This run uses the IHP SG13G2 PDK with a modified .lib file. The gates' delay, capacitance and power values were changed, so the results differ from those of the original IHP SG13G2. The other PDK files (.lef, .gds, wire RC) are unchanged.

### config.mk
export PLATFORM = ihp-sg13g2
export DESIGN_NAME = iq_power_ms
export DESIGN_NICKNAME = d
export VERILOG_FILES = /design/src/rtl/iq_power_ms.sv
export SDC_FILE = /design/constraint.sdc
export NUM_CORES = 2
export LEC_CHECK = 0
export BUFFER_PORTS_ARGS = -buffer_cell sg13g2_buf_2
export CAP_MARGIN = 25
export CELL_PAD_IN_SITES_DETAIL_PLACEMENT = 1
export CELL_PAD_IN_SITES_GLOBAL_PLACEMENT = 1
export CORE_MARGIN = 17
export CORE_UTILIZATION = 51
export DETAILED_ROUTE_END_ITERATION = 16
export GPL_TIMING_DRIVEN = 1
export LIB_FILES = /design/modified/sg13g2_stdcell_typ_1p20V_25C.lib
export PLACE_DENSITY_LB_ADDON = 0.1
export RECOVER_POWER = 100
export SLEW_MARGIN = 20
export SYNTH_ARGS = -nofsm -noshare
export SYNTH_HDL_FRONTEND = slang
export SYNTH_SLANG_ARGS = --single-unit
### constraint.sdc
create_clock -name clk -period 5 [get_ports clk]
set_clock_uncertainty 0.1 [all_clocks]
set_input_delay 0.25 -clock clk [delete_from_list [all_inputs] [get_ports clk]]
set_output_delay 0.25 -clock clk [all_outputs]
set_load 0.01 [all_outputs]
### src/rtl/iq_power_ms.sv
// iq_power_ms: instantaneous I/Q power with millisecond window framing.
//
// Computes I*I + Q*Q through a three-stage pipeline. A free-running window
// counter produces a window-end pulse that is delayed to line up with the
// pipeline output. The block also counts the power samples that land in
// each window.
//
// Ports:
//   clk         - system clock, rising edge
//   rst         - asynchronous active-high reset
//   in_valid    - in_i/in_q qualify this cycle
//   in_i, in_q  - signed 16-bit I/Q samples
//   ms_sync     - one-cycle window realignment strobe
//   power       - unsigned I*I+Q*Q of the latest valid sample (held otherwise)
//   power_valid - power updated this cycle
//   ms_out      - one-cycle window-end pulse, pipeline aligned
//   win_samples - power_valid count of the last completed window
module iq_power_ms #(
  parameter int unsigned CLKS_PER_MS = 150000
) (
  input  logic               clk,
  input  logic               rst,
  input  logic               in_valid,
  input  logic signed [15:0] in_i,
  input  logic signed [15:0] in_q,
  input  logic               ms_sync,
  output logic        [31:0] power,
  output logic               power_valid,
  output logic               ms_out,
  output logic        [17:0] win_samples
);

  localparam logic [17:0] TermCnt = 18'(CLKS_PER_MS - 1);
  localparam logic [17:0] SatMax  = '1;

  // Stage 1: input registers
  logic signed [15:0] s1_i_q, s1_q_q;
  logic               s1_v_q;

  // Stage 2: squares, 31 bits each (largest is 2^30 at -32768)
  logic signed [30:0] i_ext, q_ext;
  logic        [30:0] ii_sq, qq_sq;
  logic        [30:0] s2_ii_q, s2_qq_q;
  logic               s2_v_q;

  // Stage 3: sum
  logic        [31:0] power_q;
  logic               pv_q;

  // Window framing
  logic        [17:0] ms_cnt_q, ms_cnt_d;
  logic               tick;
  logic               tick1_q, tick2_q, ms_out_q;

  // Sample counting
  logic        [17:0] smp_cnt_q, smp_cnt_d, smp_inc;
  logic        [17:0] win_q, win_d;

  // Sign-extend before multiplying so the product width is 31 bits throughout.
  assign i_ext = {{15{s1_i_q[15]}}, s1_i_q};
  assign q_ext = {{15{s1_q_q[15]}}, s1_q_q};
  assign ii_sq = $unsigned(i_ext * i_ext);
  assign qq_sq = $unsigned(q_ext * q_ext);

  always_ff @(posedge clk or posedge rst) begin
    if (rst) begin
      s1_i_q  <= '0;
      s1_q_q  <= '0;
      s1_v_q  <= 1'b0;
      s2_ii_q <= '0;
      s2_qq_q <= '0;
      s2_v_q  <= 1'b0;
      power_q <= '0;
      pv_q    <= 1'b0;
    end else begin
      s1_i_q  <= in_i;
      s1_q_q  <= in_q;
      s1_v_q  <= in_valid;
      s2_ii_q <= ii_sq;
      s2_qq_q <= qq_sq;
      s2_v_q  <= s1_v_q;
      pv_q    <= s2_v_q;
      if (s2_v_q) begin
        power_q <= {1'b0, s2_ii_q} + {1'b0, s2_qq_q};
      end
    end
  end

  // ms_sync wins over terminal count: it realigns and swallows that tick.
  assign tick = (ms_cnt_q == TermCnt) && !ms_sync;

  always_comb begin
    ms_cnt_d = ms_cnt_q + 18'd1;
    if (ms_sync || (ms_cnt_q == TermCnt)) begin
      ms_cnt_d = '0;
    end
  end

  // A coincident power_valid belongs to the window that is closing.
  always_comb begin
    smp_inc   = (smp_cnt_q == SatMax) ? smp_cnt_q : smp_cnt_q + 18'd1;
    smp_cnt_d = smp_cnt_q;
    win_d     = win_q;
    if (ms_out_q) begin
      win_d     = pv_q ? smp_inc : smp_cnt_q;
      smp_cnt_d = '0;
    end else if (pv_q) begin
      smp_cnt_d = smp_inc;
    end
  end

  always_ff @(posedge clk or posedge rst) begin
    if (rst) begin
      ms_cnt_q  <= '0;
      tick1_q   <= 1'b0;
      tick2_q   <= 1'b0;
      ms_out_q  <= 1'b0;
      smp_cnt_q <= '0;
      win_q     <= '0;
    end else begin
      ms_cnt_q  <= ms_cnt_d;
      tick1_q   <= tick;
      tick2_q   <= tick1_q;
      ms_out_q  <= tick2_q;
      smp_cnt_q <= smp_cnt_d;
      win_q     <= win_d;
    end
  end

  assign power       = power_q;
  assign power_valid = pv_q;
  assign ms_out      = ms_out_q;
  assign win_samples = win_q;

endmodule
### ihp-sg13g2_excerpts/config.mk
# Some lines of ihp-sg13g2/config.mk
# A value set with ?= is a default, which the design's own settings replace.
export DONT_USE_CELLS += \
sg13g2_lgcp_1 \
sg13g2_sighold \
sg13g2_slgcp_1 \
sg13g2_dfrbp_2
export IO_PLACER_V ?= Metal2
export IO_PLACER_H ?= Metal3
export CORE_MARGIN ?= 17.5
export PLACE_DENSITY ?= 0.65
export MIN_ROUTING_LAYER    ?= Metal2
export MAX_ROUTING_LAYER    ?= Metal5
### ihp-sg13g2_excerpts/tech.lef
# Some lines of ihp-sg13g2/lef/sg13g2_tech.lef
LAYER Metal1
  TYPE ROUTING ;
  DIRECTION HORIZONTAL ;
  PITCH 0.42 ;
  WIDTH 0.16 ;
END Metal1
LAYER Metal2
  TYPE ROUTING ;
  DIRECTION VERTICAL ;
  PITCH 0.48 ;
  WIDTH 0.20 ;
END Metal2
LAYER Metal3
  TYPE ROUTING ;
  DIRECTION HORIZONTAL ;
  PITCH 0.42 ;
  WIDTH 0.20 ;
END Metal3
LAYER Metal4
  TYPE ROUTING ;
  DIRECTION VERTICAL ;
  PITCH 0.48 ;
  WIDTH 0.20 ;
END Metal4
LAYER Metal5
  TYPE ROUTING ;
  DIRECTION HORIZONTAL ;
  PITCH 0.42 ;
  WIDTH 0.20 ;
END Metal5
# Some lines of ihp-sg13g2/lef/sg13g2_stdcell.lef
SITE CoreSite
  CLASS CORE ;
  SIZE 0.48 BY 3.78 ;
END CoreSite
### ihp-sg13g2_excerpts/setRC.tcl
# Some lines of ihp-sg13g2/setRC.tcl
# kohm/um and pF/um, for estimates until the routed wires are extracted.
set_layer_rc -layer Metal2 -resistance 2.53519E-03 -capacitance 1.69121E-04
set_layer_rc -layer Metal3 -resistance 1.54329E-03 -capacitance 1.82832E-04
set_layer_rc -layer Metal4 -resistance 6.31424E-04 -capacitance 1.66454E-04
set_layer_rc -layer Metal5 -resistance 6.84051E-04 -capacitance 8.57431E-05
set_wire_rc -signal -resistance 2.07259E-03 -capacitance 1.73072E-04
set_wire_rc -clock -resistance 2.48603E-03 -capacitance 1.44812E-04
### ihp-sg13g2_excerpts/modified/cells.lib
/* modified .lib (not the original values) */
/* Excerpt of the modified library that the flow read. Cells: for some kinds of gate, the type with
   the most total area after synthesis. It also covers part of the worst setup path after layout.
   Delay tables are given for some arcs of that path, cut to the rows and columns near its slews and
   loads. Where several tables fit an arc's edges, the slowest sets its delay; tables that set no
   delay on this path are left out. The other tables are samples, cut to their first index points.
   Everything else is left out. */
/* /design/modified/sg13g2_stdcell_typ_1p20V_25C.lib (modified) */
library (sg13g2_stdcell_typ_1p20V_25C) {
  delay_model : table_lookup;
  capacitive_load_unit (1,pf);
  leakage_power_unit : "1pW";
  time_unit : "1ns";
  voltage_unit : "1V";
  nom_voltage : 1.2;
  power_lut_template (POWER_7x7ds1) {
    variable_1 : input_transition_time;
    variable_2 : total_output_net_capacitance;
  }
  lu_table_template (TIMING_DELAY_7x7ds1) {
    variable_1 : input_net_transition;
    variable_2 : total_output_net_capacitance;
  }
  power_lut_template (passive_POWER_7x1ds1) {
    variable_1 : input_transition_time;
  }
  cell (sg13g2_a21o_1) {
    area : 12.7008;
    pin (X) {
      direction : "output";
      function : "((A1*A2)+B1)";
      timing () {
        related_pin : "A2";
        timing_sense : positive_unate;
        timing_type : combinational;
        when : "!B1";
        cell_rise (TIMING_DELAY_7x7ds1) {
          index_1 ("0.0186, 0.0966, 0.174, 0.3294");
          index_2 ("0.001, 0.0234");
          values ( \
            "0.0872316, 0.159936", \
            "0.121448, 0.19459", \
            "0.146436, 0.220705", \
            "0.184133, 0.260431" \
          );
        }
      }
    }
    pin (A1) {
      direction : "input";
      capacitance : 0.00271758;
      rise_capacitance : 0.00270998;
      fall_capacitance : 0.00272519;
    }
    pin (A2) {
      direction : "input";
      capacitance : 0.00280734;
      rise_capacitance : 0.00285139;
      fall_capacitance : 0.00276328;
    }
    pin (B1) {
      direction : "input";
      capacitance : 0.00263163;
      rise_capacitance : 0.00269596;
      fall_capacitance : 0.00256731;
    }
  }
  cell (sg13g2_a21oi_1) {
    area : 9.072;
    cell_leakage_power : 70.9757;
    pin (Y) {
      direction : "output";
      function : "!((A1*A2)+B1)";
    }
    pin (A1) {
      direction : "input";
      capacitance : 0.00301392;
      rise_capacitance : 0.00298592;
      fall_capacitance : 0.00304192;
    }
    pin (A2) {
      direction : "input";
      capacitance : 0.00304949;
      rise_capacitance : 0.00309582;
      fall_capacitance : 0.00300316;
    }
    pin (B1) {
      direction : "input";
      capacitance : 0.00287829;
      rise_capacitance : 0.0029488;
      fall_capacitance : 0.00280779;
    }
  }
  cell (sg13g2_and2_1) {
    area : 9.072;
    cell_leakage_power : 94.9509;
    pin (X) {
      direction : "output";
      function : "(A*B)";
      timing () {
        related_pin : "A";
        timing_sense : positive_unate;
        timing_type : combinational;
        cell_rise (TIMING_DELAY_7x7ds1) {
          index_1 ("0.0186, 0.0966");
          index_2 ("0.001, 0.0234, 0.039");
          values ( \
            "0.0550269, 0.112118, 0.148392", \
            "0.0817444, 0.139643, 0.175854" \
          );
        }
      }
    }
    pin (A) {
      direction : "input";
      capacitance : 0.00302565;
      rise_capacitance : 0.0030278;
      fall_capacitance : 0.00302348;
    }
    pin (B) {
      direction : "input";
      capacitance : 0.00301798;
      rise_capacitance : 0.0030815;
      fall_capacitance : 0.00295446;
    }
  }
  cell (sg13g2_buf_1) {
    area : 7.2576;
    cell_leakage_power : 69.4997;
    pin (X) {
      direction : "output";
      function : "A";
      timing () {
        related_pin : "A";
        timing_sense : positive_unate;
        timing_type : combinational;
        cell_rise (TIMING_DELAY_7x7ds1) {
          index_1 ("0.0186, 0.0966, 0.174, 0.3294, 0.6408");
          index_2 ("0.001, 0.0234, 0.039, 0.0648");
          values ( \
            "0.0382697, 0.0887925, 0.122346, 0.177731", \
            "0.0638902, 0.114906, 0.148514, 0.203811", \
            "0.0799168, 0.1315, 0.165044, 0.220435", \
            "0.102339, 0.156082, 0.189563, 0.244704", \
            "0.132483, 0.191736, 0.22493, 0.28" \
          );
        }
      }
    }
    pin (A) {
      direction : "input";
      capacitance : 0.00235393;
      rise_capacitance : 0.00238444;
      fall_capacitance : 0.00232341;
    }
  }
  cell (sg13g2_dfrbpq_1) {
    area : 48.9888;
    cell_leakage_power : 296.099;
    pin (Q) {
      direction : "output";
      function : "IQ";
      timing () {
        related_pin : "CLK";
        timing_sense : non_unate;
        timing_type : rising_edge;
        cell_rise (TIMING_DELAY_7x7ds1) {
          index_1 ("0.0186, 0.0966");
          index_2 ("0.0234, 0.039, 0.0648");
          values ( \
            "0.183891, 0.219844, 0.279496", \
            "0.215553, 0.251601, 0.310956" \
          );
        }
      }
    }
    pin (CLK) {
      direction : "input";
      capacitance : 0.00310204;
      rise_capacitance : 0.00332567;
      fall_capacitance : 0.00284114;
      internal_power () {
        rise_power (passive_POWER_7x1ds1) {
          index_1 ("0.0186, 0.0966");
          values ( \
            "0.0144713, 0.0139653" \
          );
        }
      }
    }
    pin (D) {
      direction : "input";
      capacitance : 0.00158997;
      rise_capacitance : 0.00157867;
      fall_capacitance : 0.00160129;
    }
    pin (RESET_B) {
      direction : "input";
      capacitance : 0.00569706;
      rise_capacitance : 0.00570818;
      fall_capacitance : 0.00568779;
    }
    ff (IQ,IQN) {
      clear : "RESET_B'";
      clocked_on : "CLK";
      next_state : "D";
    }
  }
  cell (sg13g2_inv_1) {
    area : 5.4432;
    cell_leakage_power : 27.7214;
    pin (Y) {
      direction : "output";
      function : "!(A)";
      timing () {
        related_pin : "A";
        timing_sense : negative_unate;
        timing_type : combinational;
        cell_rise (TIMING_DELAY_7x7ds1) {
          index_1 ("0.0186, 0.0966, 0.174, 0.3294");
          index_2 ("0.001, 0.0234, 0.039");
          values ( \
            "0.0242663, 0.100178, 0.151202", \
            "0.0470034, 0.150307, 0.203364", \
            "0.058362, 0.190015, 0.24926", \
            "0.072511, 0.251443, 0.326169" \
          );
        }
      }
    }
    pin (A) {
      direction : "input";
      capacitance : 0.00335492;
      rise_capacitance : 0.00341546;
      fall_capacitance : 0.00329438;
    }
  }
  cell (sg13g2_mux2_1) {
    area : 18.144;
    cell_leakage_power : 125.633;
    pin (X) {
      direction : "output";
      function : "(!S*A0)+(S*A1)";
      timing () {
        related_pin : "A0";
        timing_sense : positive_unate;
        timing_type : combinational;
        cell_rise (TIMING_DELAY_7x7ds1) {
          index_1 ("0.0186, 0.0966, 0.174");
          index_2 ("0.001, 0.0234, 0.039");
          values ( \
            "0.0676534, 0.128128, 0.16614", \
            "0.0980647, 0.158824, 0.196918", \
            "0.118759, 0.180283, 0.2185" \
          );
        }
      }
    }
    pin (A0) {
      direction : "input";
      capacitance : 0.00266933;
      rise_capacitance : 0.00271009;
      fall_capacitance : 0.00262856;
    }
    pin (A1) {
      direction : "input";
      capacitance : 0.00276923;
      rise_capacitance : 0.00280982;
      fall_capacitance : 0.00272863;
    }
    pin (S) {
      direction : "input";
      capacitance : 0.0048483;
      rise_capacitance : 0.00489273;
      fall_capacitance : 0.00480387;
    }
  }
  cell (sg13g2_nand2_1) {
    area : 7.2576;
    cell_leakage_power : 50.3723;
    pin (Y) {
      direction : "output";
      function : "!(A*B)";
      timing () {
        related_pin : "B";
        timing_sense : negative_unate;
        timing_type : combinational;
        cell_fall (TIMING_DELAY_7x7ds1) {
          index_1 ("0.0186, 0.0966, 0.174");
          index_2 ("0.001, 0.0234, 0.039");
          values ( \
            "0.0382164, 0.139711, 0.209126", \
            "0.0650669, 0.179915, 0.250186", \
            "0.0806286, 0.214031, 0.287762" \
          );
        }
      }
    }
    pin (A) {
      direction : "input";
      capacitance : 0.00378057;
      rise_capacitance : 0.00383521;
      fall_capacitance : 0.00372593;
    }
    pin (B) {
      direction : "input";
      capacitance : 0.00390134;
      rise_capacitance : 0.0040558;
      fall_capacitance : 0.00374686;
    }
  }
  cell (sg13g2_nor2_1) {
    area : 7.2576;
    cell_leakage_power : 45.6079;
    pin (Y) {
      direction : "output";
      function : "!(A+B)";
    }
    pin (A) {
      direction : "input";
      capacitance : 0.00328393;
      rise_capacitance : 0.00325315;
      fall_capacitance : 0.00331471;
    }
    pin (B) {
      direction : "input";
      capacitance : 0.00315258;
      rise_capacitance : 0.00323219;
      fall_capacitance : 0.00307297;
    }
  }
  cell (sg13g2_nor3_1) {
    area : 9.072;
    pin (Y) {
      direction : "output";
      function : "!(A+B+C)";
      timing () {
        related_pin : "A";
        timing_sense : negative_unate;
        timing_type : combinational;
        cell_rise (TIMING_DELAY_7x7ds1) {
          index_1 ("0.0966, 0.174");
          index_2 ("0.001, 0.0234");
          values ( \
            "0.134065, 0.396909", \
            "0.154411, 0.425335" \
          );
        }
      }
    }
    pin (A) {
      direction : "input";
      capacitance : 0.00325186;
      rise_capacitance : 0.00320774;
      fall_capacitance : 0.00329597;
    }
    pin (B) {
      direction : "input";
      capacitance : 0.00326404;
      rise_capacitance : 0.00325366;
      fall_capacitance : 0.00327443;
    }
    pin (C) {
      direction : "input";
      capacitance : 0.00313066;
      rise_capacitance : 0.00321427;
      fall_capacitance : 0.00304705;
    }
  }
  cell (sg13g2_o21ai_1) {
    area : 9.072;
    cell_leakage_power : 62.0536;
    pin (Y) {
      direction : "output";
      function : "!((A1+A2)*B1)";
      timing () {
        related_pin : "A2";
        timing_sense : negative_unate;
        timing_type : combinational;
        cell_fall (TIMING_DELAY_7x7ds1) {
          index_1 ("0.174, 0.3294");
          index_2 ("0.001, 0.0234");
          values ( \
            "0.0684969, 0.179863", \
            "0.0821746, 0.22223" \
          );
        }
      }
      internal_power () {
        related_pin : "B1";
        rise_power (POWER_7x7ds1) {
          index_1 ("0.0186, 0.0966");
          index_2 ("0.001, 0.0234, 0.039");
          values ( \
            "0.00319336, 0.00416174, 0.00414737", \
            "0.00290417, 0.00371669, 0.00379017" \
          );
        }
      }
    }
    pin (A1) {
      direction : "input";
      capacitance : 0.00441673;
      rise_capacitance : 0.00453808;
      fall_capacitance : 0.00429539;
    }
    pin (A2) {
      direction : "input";
      capacitance : 0.00437619;
      rise_capacitance : 0.00462108;
      fall_capacitance : 0.00413129;
    }
    pin (B1) {
      direction : "input";
      capacitance : 0.00420462;
      rise_capacitance : 0.0043225;
      fall_capacitance : 0.00408673;
    }
  }
  cell (sg13g2_or2_1) {
    area : 9.072;
    cell_leakage_power : 54.0006;
    pin (X) {
      direction : "output";
      function : "(A+B)";
      timing () {
        related_pin : "A";
        timing_sense : positive_unate;
        timing_type : combinational;
        cell_rise (TIMING_DELAY_7x7ds1) {
          index_1 ("0.0966, 0.174");
          index_2 ("0.001, 0.0234");
          values ( \
            "0.0636007, 0.108819", \
            "0.079898, 0.125708" \
          );
        }
      }
    }
    pin (A) {
      direction : "input";
      capacitance : 0.00293781;
      rise_capacitance : 0.00292657;
      fall_capacitance : 0.00294905;
    }
    pin (B) {
      direction : "input";
      capacitance : 0.00273357;
      rise_capacitance : 0.00279526;
      fall_capacitance : 0.00267187;
    }
  }
  cell (sg13g2_xnor2_1) {
    area : 14.5152;
    cell_leakage_power : 142.18;
    pin (Y) {
      direction : "output";
      function : "!(A^B)";
      timing () {
        related_pin : "B";
        timing_sense : non_unate;
        timing_type : combinational;
        cell_rise (TIMING_DELAY_7x7ds1) {
          index_1 ("0.0186, 0.0966, 0.174");
          index_2 ("0.001, 0.0234");
          values ( \
            "0.058925, 0.225263", \
            "0.0942989, 0.270279", \
            "0.116484, 0.313121" \
          );
        }
      }
      internal_power () {
        related_pin : "B";
        rise_power (POWER_7x7ds1) {
          index_1 ("0.0186, 0.0966");
          index_2 ("0.001, 0.0234");
          values ( \
            "0.0136025, 0.0135459", \
            "0.0130259, 0.0132955" \
          );
        }
      }
    }
    pin (A) {
      direction : "input";
      capacitance : 0.00708346;
      rise_capacitance : 0.00712527;
      fall_capacitance : 0.00704164;
    }
    pin (B) {
      direction : "input";
      capacitance : 0.00641127;
      rise_capacitance : 0.00643811;
      fall_capacitance : 0.00638443;
    }
  }
}
Results with the modified .lib:
# == The excerpt's cells in the synthesized netlist ==
# synth_cell_usage
lib_cell,n,total_area_um2
xnor2_1,639,9275.2
dfrbpq_1,184,9013.9
o21ai_1,551,4998.7
nand2_1,578,4194.9
nor2_1,477,3461.9
a21oi_1,349,3166.1
buf_1,359,2605.5
a21o_1,152,1930.5
mux2_1,83,1506.0
and2_1,141,1279.2
nor3_1,89,807.4
inv_1,139,756.6
or2_1,66,598.8
types not in the excerpt (27),1217,14579.3
total,5024,58173.9

# == Slew, load and delay along the final worst setup path ==
# Loads are pin plus wire capacitance. Wire resistance can move a delay away from a plain table lookup.
# layout_launch
kind,register to register
launch_clk_at_ns,0.2166
# layout_path_arcs
lib_cell,pins,edges,wire_delay_in_ns,input_slew_ns,load_pF,arc_delay_ns,out_arrival_ns
dfrbpq_1,CLK to Q,rise to rise,0.0000,0.0182,0.0559,0.2576,0.4743
buf_1,A to X,rise to rise,0.0014,0.1917,0.0319,0.1522,0.6279
buf_1,A to X,rise to rise,0.0005,0.1049,0.0475,0.1681,0.7964
buf_1,A to X,rise to rise,0.0008,0.1525,0.0289,0.1385,0.9358
buf_1,A to X,rise to rise,0.0005,0.0957,0.0450,0.1607,1.0969
buf_1,A to X,rise to rise,0.0006,0.1450,0.0396,0.1599,1.2574
nand2_2,A to Y,rise to fall,0.0003,0.1284,0.0300,0.1485,1.4061
a21o_1,A2 to X,fall to fall,0.0003,0.1259,0.0105,0.1728,1.5792
o21ai_1,B1 to Y,fall to rise,0.0001,0.0510,0.0326,0.1390,1.7182
nor3_1,B to Y,rise to fall,0.0004,0.3178,0.0039,0.1390,1.8576
a221oi_1,C1 to Y,fall to rise,0.0000,0.0984,0.0053,0.1263,1.9840
nand2_1,B to Y,rise to fall,0.0000,0.1382,0.0048,0.0943,2.0783
[5 not listed],-,-,-,-,-,-,-
xnor2_1,B to Y,rise to rise,0.0000,0.1318,0.0230,0.2866,3.2686
nor2b_1,B_N to Y,rise to rise,0.0005,0.2843,0.0127,0.2853,3.5544
o21ai_1,A2 to Y,rise to fall,0.0003,0.1863,0.0175,0.1528,3.7075
inv_1,A to Y,fall to rise,0.0003,0.1177,0.0134,0.1114,3.8192
xnor2_1,B to Y,rise to rise,0.0002,0.0926,0.0149,0.2015,4.0208
nand2b_1,B to Y,rise to fall,0.0001,0.1913,0.0098,0.1390,4.1599
a21oi_1,B1 to Y,fall to rise,0.0001,0.0942,0.0062,0.1065,4.2665
nand2b_1,A_N to Y,rise to rise,0.0001,0.0884,0.0177,0.1427,4.4092
a21o_1,A2 to X,rise to rise,0.0003,0.1000,0.0075,0.1439,4.5534
o21ai_1,B1 to Y,rise to fall,0.0001,0.0547,0.0105,0.0765,4.6301
nor3_1,A to Y,fall to rise,0.0002,0.1042,0.0048,0.1810,4.8112
or2_1,A to X,rise to rise,0.0000,0.1433,0.0062,0.0840,4.8952
# layout_capture
arrival_time_ns,4.8953
t_required_ns,5.0545
setup_slack_ns,0.1592

Results with the modified .lib:
==> run metrics <==
via count 35,035; diode count 0; later-pin clock latency in the skew report 0.25 ns; maximum VDD drop 0.0220 V; Crit Path Max Fanout 8; floorplan core area 112,000 µm²; clock sink total 184; Rel. slew slack 0.778; area delta synth->final 8.18%; main flop type after synthesis dfrbpq_1; sequential element share of the synthesized area 0.155; Final WS setup 0.159 ns; Yosys reg bits 184; commonest cells after routing, fill and taps aside 688 x buf_1, 639 x xnor2_1, 569 x nand2_1; CP Class reg2reg; failing checks max-fanout violations; Max-Cap Viols 0; drt total wl 152 mm; commonest non-fill, non-tap cell in the layout buf_1; Tightest Hold Check Type reg2reg; post-route ant nets 0; vias in the first global route 34,443; Final Hold Fails 0; CTS Buf Count 49; pin count of the biggest net entering global routing 17; initial drt markers 2,144; CTS root buffer buf_16; drt wl/cell 28.0 µm; Crit. End Element flip-flop; grt ovf 0; R2R Setup Slk 0.16 ns; Die Ht 372 µm; PwrDens 345 nW/µm²; Detail Placement HPWL 122 mm; vias per cell 6.43; crit path launch type flip-flop; final net count 5,478; minimum clock period 4.84 ns; final setup vio count 0; Tcrit/Tclk final 0.968; Top cell by count, worst path buf_1; slowest stage cell on the critical path xnor2_1; Port Buffer Count 87; Final Max Tran Viols 0; placed instance area 58,200 µm²; Ys Warns 1; FILL cells 8,578; CTS tree built; Die Wd 372 µm; pre-CTS WS -0.00939 ns; CTS clk-pin slew, worst paths 0.02 ns; Syn Nets 5,060; CTS max path bufs 3; Slew @ Worst Pin 0.557 ns; setup TNS 0 ns; Cell variety after synth 40; Tapcells 0; Pwr Total 21.7 mW; max-fanout violation count 1; H-tree levels 5; Worst EP arrival 4.90 ns; Req. time, crit path 5.05 ns; die area 138,000 µm²; initial core utilization 0.518; Lkg Pwr 1680 nW; fraction of layout cells with a size suffix above 1 0.0562; gr usage total 0.137; num ports 88; first-pass GRT wire length 230 mm; Synth Instances 5,024; Cell Area, Synth 58,200 µm²; DRC Markers 0; RD Place Congestion 0.507; Synth Area per Inst 11.6 µm²; fin area 62,900 µm²; outcome finished, violations left; DRT Pass-1 Iters 5; antenna violations before repair 0; Max Clk Rate 207 MHz; row count 88; slowest stage delay, CP 0.29 ns
## cell type report
class	instances	area [µm²]	area share
clock buffers	49	2220	0.0353
flip-flops and latches	184	9010	0.143
inverters	148	827	0.0131
repair buffers	881	7000	0.111
multi-input cells	4178	43800	0.696
clock inverters	8	43.5	0.000692
## cells by family (layout without fill, tap and decap cells)
kind of cell           after synthesis  count (layout)  share of synthesized area
buffers and inverters              662            1086                     0.0940
multiplexers                        83              83                     0.0259
flip-flops                         184             184                      0.155
AND/OR/NAND/NOR                   1930            1930                      0.282
AO/OA/AOI/OAI                     1265            1265                      0.219
XOR/XNOR                           900             900                      0.225
## metrics by stage
stage / hold slack, ns / instances / utilization
5_1_grt: 0.0612 / 5448 / 0.561
4_1_cts: 0.0625 / 5213 / 0.544
6_report: 0.0596 / 5448 / 0.561
2_1_floorplan: 0.0521 / 5024 / -
3_5_place_dp: 0.0536 / 5121 / 0.518
3_3_place_gp: 0.0538 / 5121 / 0.518
## critical path: cells and delay by family, from the launching register on
family                 cells  cell delay (ns)
flip-flops                 1             0.26
XOR/XNOR                   4             0.92
AO/OA/AOI/OAI              9             1.19
AND/OR/NAND/NOR            9             1.41
buffers and inverters      6             0.89
## layer usage
layer | wire, µm | GRT usage | share of wire
Metal5 | 637 | 0.00158 | 0.0042
Metal2 | 77900 | 0.326 | 0.51
Metal4 | 5700 | 0.00227 | 0.037
Metal3 | 68100 | 0.225 | 0.45
## worst paths after layout
check                                 from     endpoint  depth (start not counted)
max in group asynchronous              rst   s2_qq_q[6]                          7
min in group asynchronous              rst    s1_i_q[9]                          2
worst min-delay path               tick2_q       ms_out                          0
worst min register to register     tick2_q       ms_out                          0
worst max-delay path            s1_i_q[13]  s2_ii_q[30]                         28
worst max register to register  s1_i_q[13]  s2_ii_q[30]                         28
## repair_timing
action	4_1_cts	5_1_grt
setup endpoints to repair	2	19
hold buffers	34	0
gates resized for setup	1	24
pin swaps	3	133
setup buffers	1	235
endpoints found under the hold margin	36	0
## Yosys cell counts, drive strengths merged, types with 16 or more instances
cell type / count / area (µm²)
xnor2: 639 / 9280
nand2: 601 / 4450
o21ai: 551 / 5000
buf: 514 / 4640
nor2: 489 / 3590
a21oi: 363 / 3370
xor2: 261 / 3790
dfrbpq: 184 / 9010
a21o: 153 / 1950
inv: 148 / 826
and2: 141 / 1280
nand3: 134 / 1220
a22oi: 129 / 1400
nand2b: 111 / 1010
nor3: 94 / 889
mux2: 83 / 1510
nor2b: 75 / 695
a221oi: 69 / 1000
nand4: 69 / 751
or2: 66 / 599
or3: 44 / 559
nand3b: 34 / 432
and3: 27 / 343
nor4: 23 / 283
and4: 16 / 232
## registers in the layout, summed over array words and instances, names as in the netlist
signal       cells
tick2_q          1
s1_i_q          16
s2_ii_q         30
s2_qq_q         30
ms_out           1
win_samples     18
power_valid      1
smp_cnt_q       18
ms_cnt_q        18
power           32
s1_q_q          16
s2_v_q           1
s1_v_q           1
tick1_q          1
## power breakdown
| part | internal [mW] | switching (mW) | total (mW) |
|---|---|---|---|
| sequential | 3.67 | 0.240 | 3.91 |
| combinational | 7.60 | 7.08 | 14.7 |
| clock | 2.43 | 0.667 | 3.10 |
No activity file was read; power rests on OpenSTA's default activity.
